`src/rtl/atctlc2axi500_rsp_collector_pkg.sv`:
```
// Shared definitions for the atctlc2axi500 read-response collector:
// FSM state encoding, AXI RESP codes and a RESP error-decode helper.
package atctlc2axi500_rsp_collector_pkg;

    typedef enum logic [1:0] {
        ST_IDLE = 2'd0,
        ST_DATA = 2'd1,
        ST_CPL  = 2'd2
    } state_e;

    localparam logic [1:0] RESP_OKAY   = 2'b00;
    localparam logic [1:0] RESP_EXOKAY = 2'b01;
    localparam logic [1:0] RESP_SLVERR = 2'b10;
    localparam logic [1:0] RESP_DECERR = 2'b11;

    // SLVERR and DECERR are errors; OKAY and EXOKAY are not.
    function automatic logic resp_is_err(input logic [1:0] resp);
        return (resp == RESP_SLVERR) || (resp == RESP_DECERR);
    endfunction

endpackage

```
`src/rtl/atctlc2axi500_rsp_collector.sv`:
```
// Read-response collector: accepts one expected-burst descriptor, forwards
// the matching AXI R beats to the TLC side with zero latency, checks beat
// count / RLAST / RID, and issues one completion with aggregated status.
// Ports:
//   clk, reset           clock, async active-high reset
//   cmd_*                expected burst descriptor (len = beats-1, id)
//   axi_r*               AXI R channel (slave side of the collector)
//   tlc_r*               TLC beat stream (pass-through of AXI R)
//   cpl_*                per-burst completion with error flags
module atctlc2axi500_rsp_collector
    import atctlc2axi500_rsp_collector_pkg::*;
#(
    parameter int unsigned DATA_WIDTH = 32,
    parameter int unsigned LEN_WIDTH  = 8,
    parameter int unsigned ID_WIDTH   = 4
) (
    input  logic                  clk,
    input  logic                  reset,
    input  logic                  cmd_valid,
    output logic                  cmd_ready,
    input  logic [LEN_WIDTH-1:0]  cmd_len,
    input  logic [ID_WIDTH-1:0]   cmd_id,
    input  logic                  axi_rvalid,
    output logic                  axi_rready,
    input  logic [DATA_WIDTH-1:0] axi_rdata,
    input  logic [1:0]            axi_rresp,
    input  logic                  axi_rlast,
    input  logic [ID_WIDTH-1:0]   axi_rid,
    output logic                  tlc_rvalid,
    input  logic                  tlc_rready,
    output logic [DATA_WIDTH-1:0] tlc_rdata,
    output logic                  tlc_rerr,
    output logic                  tlc_rlast,
    output logic                  cpl_valid,
    input  logic                  cpl_ready,
    output logic                  cpl_err,
    output logic                  cpl_proto_err
);

    state_e                state_q, state_d;
    logic [LEN_WIDTH-1:0]  rem_q, rem_d;
    logic [ID_WIDTH-1:0]   exp_id_q, exp_id_d;
    logic                  err_q, err_d;
    logic                  proto_q, proto_d;

    logic in_data;
    logic last_exp;
    logic beat_fire;

    assign in_data   = (state_q == ST_DATA);
    assign last_exp  = (rem_q == '0);
    assign beat_fire = in_data && axi_rvalid && tlc_rready;

    // Handshake and pass-through outputs decoded from the registered state.
    assign cmd_ready     = (state_q == ST_IDLE);
    assign axi_rready    = in_data && tlc_rready;
    assign tlc_rvalid    = in_data && axi_rvalid;
    assign tlc_rdata     = axi_rdata;
    assign tlc_rerr      = resp_is_err(axi_rresp);
    assign tlc_rlast     = last_exp;
    assign cpl_valid     = (state_q == ST_CPL);
    assign cpl_err       = cpl_valid && err_q;
    assign cpl_proto_err = cpl_valid && proto_q;

    // Next-state and burst bookkeeping.
    always_comb begin
        state_d  = state_q;
        rem_d    = rem_q;
        exp_id_d = exp_id_q;
        err_d    = err_q;
        proto_d  = proto_q;

        case (state_q)
            ST_IDLE: begin
                if (cmd_valid) begin
                    rem_d    = cmd_len;
                    exp_id_d = cmd_id;
                    err_d    = 1'b0;
                    proto_d  = 1'b0;
                    state_d  = ST_DATA;
                end
            end
            ST_DATA: begin
                if (beat_fire) begin
                    err_d   = err_q | resp_is_err(axi_rresp);
                    // Flags wrong RID, early RLAST and missing RLAST alike.
                    proto_d = proto_q | (axi_rid != exp_id_q) | (axi_rlast != last_exp);
                    if (!last_exp) begin
                        rem_d = rem_q - LEN_WIDTH'(1);
                    end
                    // Either the expected count or RLAST ends the burst.
                    if (last_exp || axi_rlast) begin
                        state_d = ST_CPL;
                    end
                end
            end
            ST_CPL: begin
                if (cpl_ready) begin
                    state_d = ST_IDLE;
                end
            end
            default: state_d = ST_IDLE;
        endcase
    end

    always_ff @(posedge clk or posedge reset) begin
        if (reset) begin
            state_q  <= ST_IDLE;
            rem_q    <= '0;
            exp_id_q <= '0;
            err_q    <= 1'b0;
            proto_q  <= 1'b0;
        end else begin
            state_q  <= state_d;
            rem_q    <= rem_d;
            exp_id_q <= exp_id_d;
            err_q    <= err_d;
            proto_q  <= proto_d;
        end
    end

endmodule

```
`config.mk`:
```
export PLATFORM = asap7
export DESIGN_NAME = atctlc2axi500_rsp_collector
export DESIGN_NICKNAME = d
export VERILOG_FILES = /design/src/rtl/atctlc2axi500_rsp_collector_pkg.sv /design/src/rtl/atctlc2axi500_rsp_collector.sv
export SDC_FILE = /design/constraint.sdc
export NUM_CORES = 1
export LEC_CHECK = 0
export BUFFER_PORTS_ARGS = -buffer_cell BUFx4_ASAP7_75t_R
export CAP_MARGIN = 20
export CORE_MARGIN = 0.5
export CORE_UTILIZATION = 40
export CORNER = BC
export DETAILED_ROUTE_END_ITERATION = 10
export GPL_ROUTABILITY_DRIVEN = 0
export PLACE_DENSITY = 0.74
export SYNTH_ARGS = -nofsm -noshare
export SYNTH_HDL_FRONTEND = slang
export SYNTH_SLANG_ARGS = --single-unit
```
`constraint.sdc`:
```
# times in ps, capacitances in fF
create_clock -name clk -period 230 [get_ports clk]
set_clock_uncertainty 5 [all_clocks]
set_input_delay 23 -clock clk [delete_from_list [all_inputs] [get_ports clk]]
set_output_delay 23 -clock clk [all_outputs]
set_load 10 [all_outputs]
```
`asap7_excerpts/config.mk`:
```
# Excerpt of asap7/config.mk
# A value set with ?= is a default, which the design's own settings replace.
export DONT_USE_CELLS          = *x1p*_ASAP7* *xp*_ASAP7*
export DONT_USE_CELLS          += SDF* ICG*
export IO_PLACER_H             ?= M4
export IO_PLACER_V             ?= M5
export PLACE_DENSITY ?= 0.60
export MIN_ROUTING_LAYER       ?= M2
export MIN_CLK_ROUTING_LAYER   ?= M4
export MAX_ROUTING_LAYER       ?= M7
```
`asap7_excerpts/tech.lef`:
```
# Excerpt of asap7/lef/asap7_tech_1x_201209.lef
LAYER M2
  TYPE ROUTING ;
  DIRECTION HORIZONTAL ;
  WIDTH 0.018 ;
  PITCH 0.045 0.036 ;
END M2
LAYER M3
  TYPE ROUTING ;
  DIRECTION VERTICAL ;
  PITCH 0.036 ;
  WIDTH 0.018 ;
END M3
LAYER M4
  TYPE ROUTING ;
  DIRECTION HORIZONTAL ;
  PITCH 0.048 ;
  WIDTH 0.024 ;
END M4
LAYER M5
  TYPE ROUTING ;
  DIRECTION VERTICAL ;
  PITCH 0.048 ;
  WIDTH 0.024 ;
END M5
LAYER M6
  TYPE ROUTING ;
  DIRECTION HORIZONTAL ;
  PITCH 0.064 ;
  WIDTH 0.032 ;
END M6
LAYER M7
  TYPE ROUTING ;
  DIRECTION VERTICAL ;
  PITCH 0.064 ;
  WIDTH 0.032 ;
  TYPE ROUTING ;
  DIRECTION VERTICAL ;
END M7
# Excerpt of asap7/lef/asap7sc7p5t_28_R_1x_220121a.lef
SITE asap7sc7p5t
  CLASS CORE ;
  SIZE 0.054 BY 0.270 ;
END asap7sc7p5t
```
`asap7_excerpts/setRC.tcl`:
```
# Excerpt of asap7/setRC.tcl
# Resistance in kohm and capacitance in fF, per um of wire. Final timing uses extracted values instead.
set_layer_rc -layer M2 -resistance 4.62311E-02 -capacitance 1.84542E-01
set_layer_rc -layer M3 -resistance 3.63251E-02 -capacitance 1.53955E-01
set_layer_rc -layer M4 -resistance 2.03083E-02 -capacitance 1.89434E-01
set_layer_rc -layer M5 -resistance 1.93005E-02 -capacitance 1.71593E-01
set_layer_rc -layer M6 -resistance 1.18619E-02 -capacitance 1.76146E-01
set_layer_rc -layer M7 -resistance 1.25311E-02 -capacitance 1.47030E-01
set_wire_rc -signal -resistance 3.23151E-02 -capacitance 1.73323E-01
set_wire_rc -clock -resistance 5.13971E-02 -capacitance 1.44549E-01
```
`asap7_excerpts/cells.lib`:
```
/* Parts of the Liberty data used for synthesis and timing (excerpt, values as in the source). It
   holds, for a selection of cell families, the type with the most total area after synthesis of run
   1. It also covers part of the worst setup path after layout of run 1. Delay tables are given for
   some arcs of that path, cut to the rows and columns near its slews and loads. Further tables are
   examples, with their first few index points only. Units and nominal conditions, the same in each
   file, are given once. Everything else is left out. */
/* asap7/lib/NLDM/asap7sc7p5t_INVBUF_RVT_FF_nldm_220122.lib.gz */
library (asap7sc7p5t_INVBUF_RVT_FF_nldm_211120) {
  delay_model : table_lookup;
  capacitive_load_unit (1,ff);
  leakage_power_unit : "1pW";
  time_unit : "1ps";
  voltage_unit : "1V";
  input_threshold_pct_fall : 50;
  input_threshold_pct_rise : 50;
  nom_temperature : 0;
  nom_voltage : 0.77;
  output_threshold_pct_fall : 50;
  output_threshold_pct_rise : 50;
  slew_lower_threshold_pct_fall : 10;
  slew_lower_threshold_pct_rise : 10;
  slew_upper_threshold_pct_fall : 90;
  slew_upper_threshold_pct_rise : 90;
  operating_conditions (PVT_0P77V_0C) {
    process : 1;
    temperature : 0;
    voltage : 0.77;
  }
  lu_table_template (delay_template_7x7_x1) {
    variable_1 : input_net_transition;
    variable_2 : total_output_net_capacitance;
  }
  cell (BUFx2_ASAP7_75t_R) {
    area : 0.0729;
    leakage_power () {
      value : 86.9786;
    }
    pin (Y) {
      direction : output;
      function : "A";
    }
    pin (A) {
      direction : input;
      capacitance : 0.577042;
      rise_capacitance : 0.577042;
      fall_capacitance : 0.576706;
    }
  }
  cell (BUFx4_ASAP7_75t_R) {
    area : 0.10206;
    pin (Y) {
      direction : output;
      function : "A";
      timing () {
        related_pin : "A";
        timing_sense : positive_unate;
        timing_type : combinational;
        cell_rise (delay_template_7x7_x1) {
          index_1 ("5, 10");
          index_2 ("5.76, 11.52");
          values ( \
            "20.6091, 25.1072", \
            "22.2241, 26.7628" \
          );
        }
      }
    }
    pin (A) {
      direction : input;
      capacitance : 0.581966;
      rise_capacitance : 0.581966;
      fall_capacitance : 0.581489;
    }
  }
}
/* asap7/lib/NLDM/asap7sc7p5t_OA_RVT_FF_nldm_211120.lib.gz */
library (asap7sc7p5t_OA_RVT_FF_nldm_211120) {
  cell (OA211x2_ASAP7_75t_R) {
    area : 0.11664;
    leakage_power () {
      value : 109.87;
    }
    pin (Y) {
      direction : output;
      function : "(A1 * B * C) + (A2 * B * C)";
    }
    pin (A1) {
      direction : input;
      capacitance : 0.541166;
      rise_capacitance : 0.536639;
      fall_capacitance : 0.541166;
    }
    pin (A2) {
      direction : input;
      capacitance : 0.570419;
      rise_capacitance : 0.570067;
      fall_capacitance : 0.570419;
    }
    pin (B) {
      direction : input;
      capacitance : 0.437017;
      rise_capacitance : 0.437017;
      fall_capacitance : 0.430291;
    }
    pin (C) {
      direction : input;
      capacitance : 0.447261;
      rise_capacitance : 0.447261;
      fall_capacitance : 0.439142;
    }
  }
}
/* asap7/lib/NLDM/asap7sc7p5t_SIMPLE_RVT_FF_nldm_211120.lib.gz */
library (asap7sc7p5t_SIMPLE_RVT_FF_nldm_250407) {
  lu_table_template (delay_template_7x7) {
    variable_1 : input_net_transition;
    variable_2 : total_output_net_capacitance;
  }
  cell (AND2x6_ASAP7_75t_R) {
    area : 0.17496;
    pin (Y) {
      direction : output;
      function : "(A * B)";
      timing () {
        related_pin : "B";
        timing_sense : positive_unate;
        timing_type : combinational;
        cell_rise (delay_template_7x7) {
          index_1 ("20, 40, 80");
          index_2 ("5.76, 11.52");
          values ( \
            "22.3707, 25.7", \
            "26.6092, 29.9989", \
            "32.1613, 35.589" \
          );
        }
      }
    }
    pin (A) {
      direction : input;
      capacitance : 1.12803;
      rise_capacitance : 1.12803;
      fall_capacitance : 1.10538;
    }
    pin (B) {
      direction : input;
      capacitance : 1.08689;
      rise_capacitance : 1.08558;
      fall_capacitance : 1.08689;
    }
  }
  cell (AND3x1_ASAP7_75t_R) {
    area : 0.08748;
    cell_leakage_power : 64.4823;
    leakage_power () {
      value : 64.4823;
    }
    pin (Y) {
      direction : output;
      function : "(A * B * C)";
    }
    pin (A) {
      direction : input;
      capacitance : 0.653322;
      rise_capacitance : 0.652422;
      fall_capacitance : 0.653322;
    }
    pin (B) {
      direction : input;
      capacitance : 0.612447;
      rise_capacitance : 0.612447;
      fall_capacitance : 0.601276;
    }
    pin (C) {
      direction : input;
      capacitance : 0.645417;
      rise_capacitance : 0.645417;
      fall_capacitance : 0.633478;
    }
  }
  cell (AND4x2_ASAP7_75t_R) {
    area : 0.11664;
    pin (Y) {
      direction : output;
      function : "(A * B * C * D)";
      timing () {
        related_pin : "A";
        timing_sense : positive_unate;
        timing_type : combinational;
        cell_rise (delay_template_7x7) {
          index_1 ("40, 80, 160");
          index_2 ("5.76, 11.52, 23.04");
          values ( \
            "41.1713, 50.1566, 66.2483", \
            "47.9713, 57.1183, 73.4281", \
            "57.9154, 66.9776, 83.1702" \
          );
        }
      }
    }
    pin (A) {
      direction : input;
      capacitance : 0.656848;
      rise_capacitance : 0.655768;
      fall_capacitance : 0.656848;
    }
    pin (B) {
      direction : input;
      capacitance : 0.613642;
      rise_capacitance : 0.613642;
      fall_capacitance : 0.602716;
    }
    pin (C) {
      direction : input;
      capacitance : 0.611367;
      rise_capacitance : 0.611367;
      fall_capacitance : 0.600087;
    }
    pin (D) {
      direction : input;
      capacitance : 0.629098;
      rise_capacitance : 0.629098;
      fall_capacitance : 0.616871;
    }
  }
}
/* asap7/lib/NLDM/asap7sc7p5t_SEQ_RVT_FF_nldm_220123.lib */
library (asap7sc7p5t_SEQ_RVT_FF_nldm_220123) {
  lu_table_template (delay_template_7x7) {
    variable_1 : input_net_transition;
    variable_2 : total_output_net_capacitance;
  }
  power_lut_template (passive_power_template_7x1) {
    variable_1 : input_transition_time;
  }
  cell (DFFASRHQNx1_ASAP7_75t_R) {
    area : 0.37908;
    leakage_power () {
      value : 190.671;
    }
    pin (QN) {
      direction : output;
      function : "IQN";
      timing () {
        related_pin : "CLK";
        timing_sense : non_unate;
        timing_type : rising_edge;
        cell_rise (delay_template_7x7) {
          index_1 ("10, 20");
          index_2 ("1.44, 2.88, 5.76, 11.52");
          values ( \
            "42.001, 47.8334, 57.5094, 74.0094", \
            "44.7092, 50.5411, 60.2201, 76.7139" \
          );
        }
      }
    }
    pin (CLK) {
      direction : input;
      capacitance : 0.503152;
      rise_capacitance : 0.503152;
      fall_capacitance : 0.502958;
      internal_power () {
        when : "(!D * !RESETN * !SETN * !QN)";
        rise_power (passive_power_template_7x1) {
          index_1 ("5, 10, 20");
          values ( \
            "0.3345, 0.32966, 0.324972" \
          );
        }
      }
    }
    pin (D) {
      direction : input;
      capacitance : 0.623429;
      rise_capacitance : 0.623429;
      fall_capacitance : 0.620511;
    }
    pin (RESETN) {
      direction : input;
      capacitance : 0.802909;
      rise_capacitance : 0.802909;
      fall_capacitance : 0.800303;
    }
    pin (SETN) {
      direction : input;
      capacitance : 1.16446;
      rise_capacitance : 1.16211;
      fall_capacitance : 1.16446;
    }
    ff (IQN,IQNN) {
      clear : "!SETN";
      clocked_on : "CLK";
      next_state : "!D";
      preset : "!RESETN";
    }
  }
}
```
### Word-level counts from Yosys, hierarchy flattened

Cells that the tools add are included.

* bitwise gates (word level): 3
* multipliers: 0
* shifts and indexed selects: 0
* equality and inequality tests: 11
* mux-type cells: 14
* divide/modulo/power cells: 0
* reduce and logical (&&, ||, !) cells: 14
* add/sub/neg operators: 1
* magnitude comparators: 0

Operators with widths (number)
* two-way mux 8 bit: 3
* case mux 8 bit (2 select lines): 1
* zero test 8 bit: 1
* two-way mux 2 bit: 4
* AND reduction 4 bit: 2
* subtractor 8 x 1 -> 8 bit (second input constant): 1
* == test 2 bit (second input constant): 3
* inequality test 2 x 1 -> 1 bit (second input constant): 3
* case mux 2 bit (3 select lines): 1
* logical AND 1 bit: 5
* inequality test 2 bit (second input constant): 2
* inequality test 4 bit: 1
* case mux 1 bit (2 select lines): 2
* two-way mux 1 bit: 3
* bitwise OR 1 bit: 3
* AND reduction 3 bit: 1
* == test 2 x 1 -> 1 bit (second input constant): 1
* zero test 2 bit: 1
* logical OR 1 bit: 2
* AND reduction 2 bit: 1
* nonzero test 2 bit: 1
* inequality test 1 bit: 1

* input port bits: 57
* memories: 0
* word-level logic and storage cells: 48
* latch bits: 0
* memory bits (read-only): 0
* output and inout bits: 40
* RAM bits: 0
* flip-flop bits (word level): 16

### Logic depth before layout (Yosys ltp)

Gate-level depths: netlist of run 1.

* depth in word-level cells: 5
* gate-level depth with buffers: 5
* mapped depth without buffers: 4

### Worst setup path after synthesis of run 1

No wires, ideal clock.

* path type: flip-flop to flip-flop
* start: register state_q[0]
* end: register rem_q[7]
* clock period less this slack: 184.0 ps
* path buffers: 0
* cell stages (with the launch flop): 5
* setup slack: 46.0 ps
* setup time: 14.8 ps
* data arrival time: 164.2 ps
* data required time: 210.2 ps
* cells stage by stage: DFFASRHQNx1 -> AND2x2 -> NAND2x1 -> AND2x2 -> AO221x2

* elaborated cells between the ends (all ways): 10
* classes of those cells: eq/ne (4); mux (1); reduce/logical (5)

RTL lines
* from (decl): line atctlc2axi500_rsp_collector.sv:40 `state_e state_q, state_d;`
* from (signal assigned): line atctlc2axi500_rsp_collector.sv:114 `state_q <= state_d;`
* zero test 2 bit (*)
* named net cmd_ready: line atctlc2axi500_rsp_collector.sv:20 `output logic cmd_ready,`
* inequality test 2 bit (no source line) / nonzero test 2 bit (equally long branches)
* AND reduction 4 bit (no source line)
* to (signal assigned): line atctlc2axi500_rsp_collector.sv:115 `rem_q <= rem_d;`
* to (decl): line atctlc2axi500_rsp_collector.sv:41 `logic [LEN_WIDTH-1:0] rem_q, rem_d;`

Mark *: on every way through the listed nets, which the timed path passes. The rest lies on a longest branch.
A chain may end at the register's enable or synchronous reset.

### Final worst setup path of run 1

* start: register rem_q[0]
* end: output tlc_rlast

* cells in the longest elaborated chain, start to end: 1

Ends and longest elaborated chain
* zero test 8 bit: line atctlc2axi500_rsp_collector.sv:51 `assign last_exp = (rem_q == '0);`
* to (decl): line atctlc2axi500_rsp_collector.sv:33 `output logic tlc_rlast,`

No other way between the ends.

### Use of the excerpt's cells after synthesis of run 1

Instances and area
* DFFASRHQNx1: number 16, area 6.065 µm²
* BUFx2: number 35, area 2.552 µm²
* OA211x2: number 7, area 0.816 µm²
* AND3x1: number 9, area 0.787 µm²
* AND4x2: number 3, area 0.350 µm²
* AND2x6: number 1, area 0.175 µm²
* types not in the excerpt (23): number 67, area 7.392 µm²
* all cells: number 138, area 18.138 µm²

### Slew, load and delay along the final worst setup path of run 1

Loads are pin plus wire capacitance. Wire resistance can move a delay away from a plain table lookup.

* path type: flip-flop to output port
* clock arrival at the launching flip-flop: 31.2 ps

Arc by arc
* DFFASRHQNx1: arc CLK to QN, transitions rise to rise, wire delay to the input 0.0 ps, input slew 19.1 ps, fanout 7, load capacitance 5.00 fF, cell delay 57.2 ps, arrival at the output 88.3 ps
* AND4x2: arc A to Y, transitions rise to rise, wire delay to the input 0.4 ps, input slew 41.1 ps, fanout 4, load capacitance 6.04 fF, cell delay 41.6 ps, arrival at the output 130.4 ps
* AND2x6: arc B to Y, transitions rise to rise, wire delay to the input 0.5 ps, input slew 26.7 ps, fanout 3, load capacitance 2.59 fF, cell delay 21.9 ps, arrival at the output 152.8 ps
* BUFx4: arc A to Y, transitions rise to rise, wire delay to the input 0.2 ps, input slew 8.2 ps, fanout 1, load capacitance 10.14 fF, cell delay 24.7 ps, arrival at the output 177.7 ps

* data arrival time: 178.5 ps
* data required time: 202.0 ps
* setup slack: 23.5 ps

==> out/results.md, run 1 <==
| Quantity | Reported | Unit |
| --- | --- | --- |
| Outcome | complete, no violations | - |
| Routed wirelength normalized by instance count | 1.675 | um |
| Mapped cell area | 18.14 | um2 |
| CTS tree | done | - |
| Hold crit path type | in2reg | - |
| Number of gates given a new drive strength after cts | 0 | - |
| Dpl cells | 199 | - |
| Syn avg cell area | 0.1314 | um2 |
| Final count of hold timing violations | 0 | - |
| Number of optimization iterations in the first detailed-route pass | 2 | - |
| Maximum clock insertion buffer count | 2 | - |
| Flop and latch count out of synthesis | 16 | - |
| GRT overflow | 0 | - |
| Via count of the first global-routing pass | 1239 | - |
| Largest net degree at the start of global routing | 17 | - |
| Slew at the pin closest to its max-slew limit | 103.0 | ps |
| Ratio of final minimum period to clock period | 89.78 | % |
| Synth area leaders | DFFASRHQNx1_ASAP7_75t_R 33%, BUFx2_ASAP7_75t_R 14%, OA211x2_ASAP7_75t_R 4.5%, AND3x1_ASAP7_75t_R 4.3%, OAI22x1_ASAP7_75t_R 4.0% | - |
| Routed M4 length | 39 | um |
| Portion of the post-synthesis area used by sequential elements | 33.44 | % |
| Largest voltage drop on the vdd net | 4.687 | mV |
| Vertical die dimension | 7.733 | um |
| Total I/O pin count | 97 | - |
| Slew Limit Headroom | 67.82 | % |
| Area growth, synth to finish | 17.12 | % |
| Power per standard cell area | 31240 | nW/um2 |
| Number of levels in the clock H-tree | 1 | - |
| Die Footprint | 59.80 | um2 |
| Sequential fraction of design power | 36.1 | % |
| Net switching power | 284.5 | uW |
| Routed M2 length | 134 | um |
| Category of the worst setup path capture point | output port | - |
| Clk pwr share | 7.4 | % |
| DRC viols | 0 | - |
| Leading area contributor after synthesis | DFFASRHQNx1_ASAP7_75t_R | - |
| Leakage component of the power | 11.03 | nW |
| DRT Wirelength | 340 | um |
| Total setup buffers inserted after CTS | 0 | - |
| Signal arrival time at the worst endpoint | 179 | ps |
| CORE AREA | 43.04 | um2 |
| Setup violations, final | 0 | - |
| Count of buffers inserted at the top-level ports | 31 | - |
| Non-Filler Instances | 203 | - |
| Final TNS setup | 0 | ps |
| Die W | 7.733 | um |
| Unrepaired setup endpoints after global routing | no | - |
| Clock sinks | 16 | - |
| Final HPWL DP | 272.6 | um |
| Total track usage | 7.621 | % |
| Via count | 1234 | - |
| Number of diodes added for antenna fixing | 0 | - |
| Mean number of vias per cell | 6.079 | - |
| CP Class | reg2out | - |
| Antenna viol nets, final | 0 | - |
| Combinational Power Share | 56.5 | % |
| Cell internal power dissipation | 379.1 | uW |
| Starting density of the core | 42.14 | % |
| Reg clk slew, reported paths | 20 | ps |
| Number of hold buffers added after CTS | 0 | - |
| Maximum Capacitance Violations | 0 | - |
| Syn. warnings | 1 | - |
| Core Rows | 24 | - |
| Fraction of power spent switching nets | 42.87 | % |
| Worst path required time | 202 | ps |
| CTS buffer count | 3 | - |
| Share of layout cells above drive strength 1 | 47.10 | % |
| Wire length of the first global-routing pass | 570 | um |
| Crit path time final | 206.5 | ps |
| Worst setup SP type | flop | - |
| Max Clock Freq | 4.843 | GHz |
| Count of routing violations after the opening detailed-route iteration | 23 | - |
| M3 layer wire length in the routed design | 144 | um |
| Post-synth top area share | 33.44 | % |
| Highest net fanout along the worst path | 7 | - |
| Root buffer cell | BUFx2_ASAP7_75t_R | - |
| Max-slew violation count | 0 | - |
| Clock latency on the worst-skew pair | 32 | ps |
| Synth Instances | 138 | - |
| Number of distinct library cell variants in the gate-level netlist after synthesis | 29 | - |
| Net count of the finished layout | 214 | - |
==> critical path, cell delays in order (launching register included) <==
cell and delay, ps:
DFFASRHQNx1_ASAP7_75t_R 57, AND4x2_ASAP7_75t_R 42, AND2x6_ASAP7_75t_R 22, BUFx4_ASAP7_75t_R 25
==> cells in the mapped netlist (all sizes together) <==
library cell  instances
BUF                  36
DFFASRHQN            16
INV                  11
AND3                  9
NAND2                 8
AND2                  7
OA211                 7
OA21                  6
OAI22                 5
AND4                  4
AO21                  4
AOI21                 4
XOR2                  4
NAND3                 3
AND5                  2
AO31                  2
AOI22                 2
OA22                  2
OAI21                 2
AO221                 1
AOI211                1
NOR2                  1
TIEHI                 1
==> layout by cell type, fill, tap and decap left out, drive strengths merged <==
cell | netlist | layout
OA22 | 2 | 2
AND2 | 7 | 7
AND4 | 4 | 4
AO21 | 4 | 4
AND5 | 2 | 2
NOR2 | 1 | 1
OAI22 | 5 | 5
XOR2 | 4 | 4
BUF | 36 | 38
TIEHI | 1 | 16
AOI211 | 1 | 1
AND3 | 9 | 9
AOI21 | 4 | 4
NAND3 | 3 | 3
AOI22 | 2 | 2
OA21 | 6 | 6
AO221 | 1 | 1
DFFASRHQN | 16 | 16
AO31 | 2 | 2
INV | 11 | 11
OAI21 | 2 | 2
NAND2 | 8 | 8
OA211 | 7 | 7
==> cell families after synthesis <==
kind of cell / synth area share (%)
DFF: 33.44
AOI/OAI and AO/OA: 25.32
buffers and inverters: 17.44
xor gates and xnor gates: 3.537
other: 0.2412
and+or+nand+nor: 20.02
==> cell type report <==
cell class | instances | area, um2
clock buffer | 3 | 0.2187
fill | 243 | 21.80
inverter | 11 | 0.4957
multi-input combinational | 74 | 8.865
sequential | 16 | 6.065
tap | 48 | 1.400
tie | 16 | 0.6998
timing repair buffer | 35 | 3.499
==> through the flow <==
step | util, % | cell area, um2 | hold slack [ps] | total power [mW] | worst slack (ps)
floorplan | - | 18.79 | 19.02 | 0.6066 | 45.96
global placement | 48.68 | 20.95 | 37.71 | 0.6108 | 54.66
detailed placement | 48.68 | 20.95 | 36.81 | 0.6176 | 53.00
CTS | 49.19 | 21.17 | 0.7624 | 0.6659 | 23.40
global route | 49.36 | 21.24 | 0.1698 | 0.6881 | 17.84
finish | 49.36 | 21.24 | 2.056 | 0.6637 | 23.50
==> state kept, by name, summed over array words and instances (netlist names) <==
| register | cells |
|---|---|
| err_q | 1 |
| exp_id_q | 4 |
| proto_q | 1 |
| rem_q | 8 |
| state_q | 2 |
==> layer usage <==
| metal | up-vias | part of all wire (%) | global-route usage [%] |
|---|---|---|---|
| M3 | 64 | 42 | 13.55 |
| M4 | 57 | 11 | 3.426 |
| M5 | 14 | 5.6 | 2.846 |
| M7 | - | 0 | 0 |
| M6 | 0 | 0.59 | 0.9804 |
| M2 | 632 | 39 | 17.16 |
| M1 | 467 | - | - |
==> power groups by stage <==
| stage | Combinational, mW | Sequential (mW) | Clock (mW) |
|---|---|---|---|
| floorplan | 0.373 | 0.234 | 0 |
| global placement | 0.370 | 0.241 | 0 |
| detailed placement | 0.375 | 0.243 | 0 |
| CTS | 0.376 | 0.239 | 0.0506 |
| global route | 0.390 | 0.244 | 0.0544 |
| finish | 0.375 | 0.239 | 0.0492 |
==> worst paths after layout <==
path	slack (ps)	start	cells after the start	to
max reg2reg	49	state_q[0]$_DFFE_PP0P_	5	rem_q[0]$_DFFE_PP0P_
max	23	rem_q[0]$_DFFE_PP0P_	3	tlc_rlast
max in group asynchronous	189	reset	2	rem_q[6]$_DFFE_PP0P_
min in group asynchronous	13	reset	2	exp_id_q[3]$_DFFE_PP0P_
min reg2reg	37	proto_q$_DFFE_PP0P_	1	proto_q$_DFFE_PP0P_
min	2	cmd_len[5]	3	rem_q[5]$_DFFE_PP0P_
(Power assumes the default switching activity.)
==> inputs of run 2 (changes only) <==
- CORE_MARGIN: 0.5 -> not set
==> run 2 against run 1 <==
Count of clock-buffer cells in the layout is 1 higher. Core utilization up 0.31 points. Worst hold slack got worse by 0.72 ps. Non-clock buffer count up 2. Final cell count increased by 1.5%. Combinational power decreased by 1%. Sequential share of layout area down 0.41 points. Die area increased by 28%. Global-route usage decreased by 1.8 points. Critical endpoint unchanged.
==> out/results.md, run 2 (same netlist as run 1, synthesis figures left out) <==
| Quantity | Reported | Unit | Delta |
| --- | --- | --- | --- |
| Largest voltage drop on the vdd net | 4.660 | mV | was 4.687 mV |
| Share of layout cells above drive strength 1 | 48.10 | % | was 47.10% |
| Hold crit path type | in2reg | - | unchanged |
| Total I/O pin count | 97 | - | unchanged |
| Via count | 1268 | - | was 1234 |
| Commonest cells after routing, fill and taps aside | 31 x BUFx4_ASAP7_75t_R, 16 x DFFASRHQNx1_ASAP7_75t_R, 16 x TIEHIx1_ASAP7_75t_R, 10 x INVx1_ASAP7_75t_R, 9 x AND3x1_ASAP7_75t_R | - | unchanged |
| Final TNS setup | 0 | ps | unchanged |
| Mean number of vias per cell | 6.155 | - | was 6.079 |
| Worst slack at placement | 37.52 | ps | was 53.00 ps |
| Power per standard cell area | 31610 | nW/um2 | was 31240 nW/um2 |
| Worst setup SP type | flop | - | unchanged |
| Max Clock Freq | 4.802 | GHz | was 4.843 GHz |
| DRT Wirelength | 359 | um | was 340 um |
| Max-slew violation count | 0 | - | unchanged |
| Placement Cell Area | 20.86 | um2 | was 20.95 um2 |
| Maximum clock insertion buffer count | 2 | - | unchanged |
| Root buffer cell | BUFx2_ASAP7_75t_R | - | unchanged |
| Post-Layout Inst Area | 21.55 | um2 | was 21.24 um2 |
| Die W | 8.733 | um | was 7.733 um |
| Largest registers | rem_q: 8 flops, exp_id_q: 4 flops, state_q: 2 flops | - | unchanged |
| Wire length of the first global-routing pass | 573 | um | was 570 um |
| Routed wirelength normalized by instance count | 1.743 | um | was 1.675 um |
| Ratio of final minimum period to clock period | 90.55 | % | was 89.78% |
| Routed M2 length | 128 | um | was 134 um |
| Core Rows | 24 | - | unchanged |
| Antenna viol nets, final | 0 | - | unchanged |
| Signal arrival time at the worst endpoint | 180 | ps | was 179 ps |
| Maximum Capacitance Violations | 0 | - | unchanged |
| Slew at the pin closest to its max-slew limit | 99.86 | ps | was 103.0 ps |
| CORE AREA | 43.39 | um2 | was 43.04 um2 |
| Count of buffers inserted at the top-level ports | 31 | - | unchanged |
| Largest net degree at the start of global routing | 17 | - | unchanged |
| Die Footprint | 76.27 | um2 | was 59.80 um2 |
| Most common cell after layout, fill and taps aside | BUFx4_ASAP7_75t_R | - | unchanged |
| Net count of the finished layout | 216 | - | was 214 |
| Number of cells on the worst hold path | 3 | - | unchanged |
| Category of the worst setup path capture point | output port | - | unchanged |
| Number of levels in the clock H-tree | 1 | - | unchanged |
| Vertical die dimension | 8.733 | um | was 7.733 um |
| Most flops, register | rem_q | - | unchanged |
| Number of flip-flops in the largest register | 8 | - | unchanged |
| M3 layer wire length in the routed design | 157 | um | was 144 um |
| Highest net fanout along the worst path | 7 | - | unchanged |
| Total setup buffers inserted after CTS | 0 | - | unchanged |
| Number of optimization iterations in the first detailed-route pass | 2 | - | unchanged |
| Area growth, synth to finish | 18.81 | % | was 17.12% |
| Leakage component of the power | 11.25 | nW | was 11.03 nW |
| Via count of the first global-routing pass | 1233 | - | was 1239 |
| Routed M4 length | 43 | um | was 39 um |
| Worst path required time | 202 | ps | about the same |
| CTS buffer count | 3 | - | unchanged |
| GRT overflow | 0 | - | unchanged |
| Crit path time final | 208.3 | ps | was 206.5 ps |
| Unrepaired setup endpoints after global routing | no | - | unchanged |
| CP Class | reg2out | - | unchanged |
| Clock latency on the worst-skew pair | 33 | ps | was 32 ps |
| Final count of hold timing violations | 0 | - | unchanged |
| Outcome | complete, no violations | - | unchanged |
| R2r worst-path depth | 4 | - | was 5 |
| Count of routing violations after the opening detailed-route iteration | 21 | - | was 23 |
| Total track usage | 5.823 | % | was 7.621% |
| DRC viols | 0 | - | unchanged |
| Final HPWL DP | 284.1 | um | was 272.6 um |
| Least setup slack across all paths after layout | 21.74 | ps | was 23.50 ps |
| Reg clk slew, reported paths | 22 | ps | was 20 ps |
| Clock sinks | 16 | - | unchanged |
| Starting density of the core | 41.80 | % | was 42.14% |
| Number of diodes added for antenna fixing | 0 | - | unchanged |
| Setup violations, final | 0 | - | unchanged |
| Slew Limit Headroom | 68.79 | % | was 67.82% |
| Number of gates given a new drive strength after cts | 0 | - | unchanged |
| CTS tree | done | - | unchanged |
==> run 2: changes by cell type in the layout (fill, tap and decap cells not counted) <==
cell               change
BUFx2_ASAP7_75t_R      +3
BUFx3_ASAP7_75t_R      -1
BUFx8_ASAP7_75t_R      +1
==> run 2: worst paths after layout <==
kind,from,endpoint,slack [ps]
worst max-delay path,rem_q[0]$_DFFE_PP0P_,tlc_rlast,22
worst min-delay path,cmd_len[1],rem_q[1]$_DFFE_PP0P_,1
worst max register to register,state_q[0]$_DFFE_PP0P_,rem_q[6]$_DFFE_PP0P_,35
worst min register to register,proto_q$_DFFE_PP0P_,proto_q$_DFFE_PP0P_,37
max in group asynchronous,reset,rem_q[3]$_DFFE_PP0P_,192
min in group asynchronous,reset,exp_id_q[3]$_DFFE_PP0P_,11
==> run 2: metrics by stage <==
stage,instances,utilization [%],hold WS [ps],total power [mW]
finish,206,49.66,1.337,0.6812
CTS,203,49.16,0.2279,0.6835
global placement,198,48.08,37.58,0.6065
floorplan,153,-,19.02,0.6066
global route,206,49.66,0.3286,0.7037
detailed placement,198,48.08,36.60,0.6117
==> run 2: metal layers <==
metal / GRT usage, % / share of wire, %
M7: 0 / 0
M6: 0.8741 / 1.1
M5: 2.918 / 7.2
M4: 3.164 / 12
M3: 10.24 / 44
M2: 11.98 / 36
==> run 2: what timing repair did <==
item | in CTS | in global routing
hold buffers | 1 | 3
setup endpoints to repair | 0 | 0
hold endpoints to repair | 1 | 3
==> run 2: where the power goes <==
group          internal [mW]  switching [mW]  total (mW)
registers              0.177          0.0613       0.239
clock network         0.0372          0.0348      0.0720
logic                  0.181           0.190       0.371
total                  0.395           0.286       0.681
==> run 2: final cells by class <==
class	instances	area, um2
fillers	242	21.84
well taps	48	1.400
inverters	11	0.4957
flip-flops and latches	16	6.065
tie cells	16	0.6998
repair buffers	37	3.630
clock buffers	4	0.3937
multi-input cells	74	8.865
==> run 2: critical path, stage by stage (launching register included) <==
cell                     delay [ps]
DFFASRHQNx1_ASAP7_75t_R          57
AND4x2_ASAP7_75t_R               42
AND2x6_ASAP7_75t_R               22
BUFx4_ASAP7_75t_R                24
==> inputs of run 3 (changes only) <==
- PLACE_DENSITY: 0.74 -> 0.73
==> run 3 against run 2 <==
Sequential share of layout area rose by 0.62 points. Via count fell by 2.4%. Global-route usage barely moved. Worst hold slack barely moved. Non-clock buffer count fell by 4. Final area fell by 2.2%. Critical path type unchanged. Critical endpoint unchanged.
==> out/results.md, run 3 (same netlist as run 1, synthesis figures left out) <==
| Quantity | Reported | Unit | Delta |
| --- | --- | --- | --- |
| Via count | 1237 | - | was 1268 |
| GRT M4 Usage | 3.914 | % | was 3.164% |
| Wire length of the first global-routing pass | 584 | um | was 573 um |
| CTS tree | done | - | unchanged |
| M2 Resource Use GR | 12.21 | % | was 11.98% |
| DRT Wirelength | 354 | um | was 359 um |
| Worst path required time | 202 | ps | about the same |
| Min Hold Slack | 1.311 | ps | was 1.337 ps |
| Endpoint of the worst hold-timing path | rem_q[1]$_DFFE_PP0P_ | - | unchanged |
| Routed wirelength normalized by instance count | 1.761 | um | was 1.743 um |
| Worst flop-to-flop path endpoint | rem_q[6]$_DFFE_PP0P_ | - | unchanged |
| Slew at the pin closest to its max-slew limit | 100.6 | ps | was 99.86 ps |
| Clock latency on the worst-skew pair | 32 | ps | was 33 ps |
| Largest voltage drop on the vdd net | 4.575 | mV | was 4.660 mV |
| Antenna viol nets, final | 0 | - | unchanged |
| Worst setup slack for register-to-register paths | 35 | ps | about the same |
| Final count of hold timing violations | 0 | - | unchanged |
| Via count of the first global-routing pass | 1222 | - | was 1233 |
| Number of hold buffers added after CTS | 0 | - | was 1 |
| Setup violations, final | 0 | - | unchanged |
| Mean number of vias per cell | 6.154 | - | was 6.155 |
| Ratio of final minimum period to clock period | 90.27 | % | was 90.55% |
| Total track usage | 5.860 | % | was 5.823% |
| Start point of the worst hold path | cmd_len[1] | - | unchanged |
| Die W | 8.733 | um | unchanged |
| Net count of the finished layout | 212 | - | was 216 |
| Area growth, synth to finish | 16.23 | % | was 18.81% |
| Post-Layout Inst Area | 21.08 | um2 | was 21.55 um2 |
| Count of buffers inserted at the top-level ports | 31 | - | unchanged |
| Root buffer cell | BUFx2_ASAP7_75t_R | - | unchanged |
| Total I/O pin count | 97 | - | unchanged |
| Number of levels in the clock H-tree | 1 | - | unchanged |
| Largest registers | rem_q: 8 flops, exp_id_q: 4 flops, state_q: 2 flops | - | unchanged |
| Register cell area after layout | 6.065 | um2 | unchanged |
| Number of flip-flops in the largest register | 8 | - | unchanged |
| Final HPWL DP | 286.5 | um | was 284.1 um |
| Maximum Capacitance Violations | 0 | - | unchanged |
| Most heavily used metal layer in global routing | M2 | - | unchanged |
| Maximum clock insertion buffer count | 2 | - | unchanged |
| Outcome | complete, no violations | - | unchanged |
| Worst slack at placement | 37.07 | ps | was 37.52 ps |
| Crit path time final | 207.6 | ps | was 208.3 ps |
| Max-slew violation count | 0 | - | unchanged |
| Commonest cells after routing, fill and taps aside | 31 x BUFx4_ASAP7_75t_R, 16 x DFFASRHQNx1_ASAP7_75t_R, 16 x TIEHIx1_ASAP7_75t_R, 10 x INVx1_ASAP7_75t_R, 9 x AND3x1_ASAP7_75t_R | - | unchanged |
| Total area of multi-input combinational cells | 8.865 | um2 | unchanged |
| Reg clk slew, reported paths | 21 | ps | was 22 ps |
| Clock sinks | 16 | - | unchanged |
| Number of diodes added for antenna fixing | 0 | - | unchanged |
| CORE AREA | 43.39 | um2 | unchanged |
| Category of the worst setup path capture point | output port | - | unchanged |
| DRC viols | 0 | - | unchanged |
| Least setup slack across all paths after layout | 22.38 | ps | was 21.74 ps |
| Slew Limit Headroom | 68.55 | % | was 68.79% |
| Count of routing violations after the opening detailed-route iteration | 20 | - | was 21 |
| Most flops, register | rem_q | - | unchanged |
| Power per standard cell area | 31290 | nW/um2 | was 31610 nW/um2 |
| Most common cell after layout, fill and taps aside | BUFx4_ASAP7_75t_R | - | unchanged |
| Max Clock Freq | 4.817 | GHz | was 4.802 GHz |
| Share of layout cells above drive strength 1 | 46.41 | % | was 48.10% |
| Number of optimization iterations in the first detailed-route pass | 3 | - | was 2 |
| Number of gates given a new drive strength after cts | 0 | - | unchanged |
| Starting density of the core | 41.80 | % | unchanged |
| GRT overflow | 0 | - | unchanged |
| Number of fillers in the final layout | 232 | - | was 242 |
| Number of cells on the worst hold path | 3 | - | unchanged |
| Highest net fanout along the worst path | 7 | - | unchanged |
| Worst r2r src | state_q[0]$_DFFE_PP0P_ | - | unchanged |
| Signal arrival time at the worst endpoint | 180 | ps | about the same |
| Unrepaired setup endpoints after global routing | no | - | unchanged |
| Worst setup SP type | flop | - | unchanged |
| Placement Cell Area | 20.86 | um2 | unchanged |
| Vertical die dimension | 8.733 | um | unchanged |
| Final TNS setup | 0 | ps | unchanged |
| Die Footprint | 76.27 | um2 | unchanged |
| R2r worst-path depth | 4 | - | unchanged |
| Core Rows | 24 | - | unchanged |
| CP Class | reg2out | - | unchanged |
| Total setup buffers inserted after CTS | 0 | - | unchanged |
| Leakage component of the power | 10.92 | nW | was 11.25 nW |
| GR M3 Demand/Resource | 10.24 | % | unchanged |
| CTS buffer count | 3 | - | unchanged |
| Overall power of the completed layout | 659.7 | uW | was 681.2 uW |
| Hold crit path type | in2reg | - | unchanged |
| Largest net degree at the start of global routing | 17 | - | unchanged |
==> run 3: cell types whose count changed in the layout (fill, tap and decap cells not counted), sizes merged <==
cell / before / now
BUF: 41 / 36
==> run 3: how the worst max path moves through the flow <==
stage                     slack (ps)                    from  cells after the start                    to
final                             22    rem_q[0]$_DFFE_PP0P_                      3             tlc_rlast
after global routing              18    rem_q[0]$_DFFE_PP0P_                      3             tlc_rlast
after CTS                         23    rem_q[0]$_DFFE_PP0P_                      3             tlc_rlast
after detailed placement          37  state_q[0]$_DFFE_PP0P_                      4  rem_q[6]$_DFFE_PP0P_
after global placement            41  state_q[0]$_DFFE_PP0P_                      4  rem_q[6]$_DFFE_PP0P_
after floorplan                   46  state_q[0]$_DFFE_PP0P_                      4  rem_q[7]$_DFFE_PP0P_
==> run 3: where the power goes <==
part           total (mW)  switching (mW)  internal (mW)  leakage [nW]
logic               0.370           0.190          0.180          8.91
clock network      0.0509          0.0331         0.0178         0.130
registers           0.239          0.0616          0.177          1.88
==> run 3: routing by layer <==
metal | vias up | wire (um)
M1 | 462 | -
M2 | 646 | 129
M3 | 67 | 148
M4 | 50 | 49
M5 | 12 | 23
M6 | 0 | 4
M7 | - | 0
==> run 3: final cells by class <==
type                            count  share of cell area [%]
Multi-Input combinational cell     74                   42.05
Sequential cell                    16                   28.77
Timing Repair Buffer               33                   15.84
Tap cell                           48                   6.639
Tie cell                           16                   3.319
Inverter                           11                   2.351
Clock buffer                        3                   1.037
==> run 3: stage by stage <==
step,util (%),cells
floorplan,-,153
detailed placement,48.08,198
global placement,48.08,198
CTS,48.59,201
global route,48.59,201
finish,48.59,201
==> run 3: critical path, stage by stage (launching register included) <==
cell                     delay (ps)
DFFASRHQNx1_ASAP7_75t_R          57
AND4x2_ASAP7_75t_R               42
AND2x6_ASAP7_75t_R               22
BUFx4_ASAP7_75t_R                25
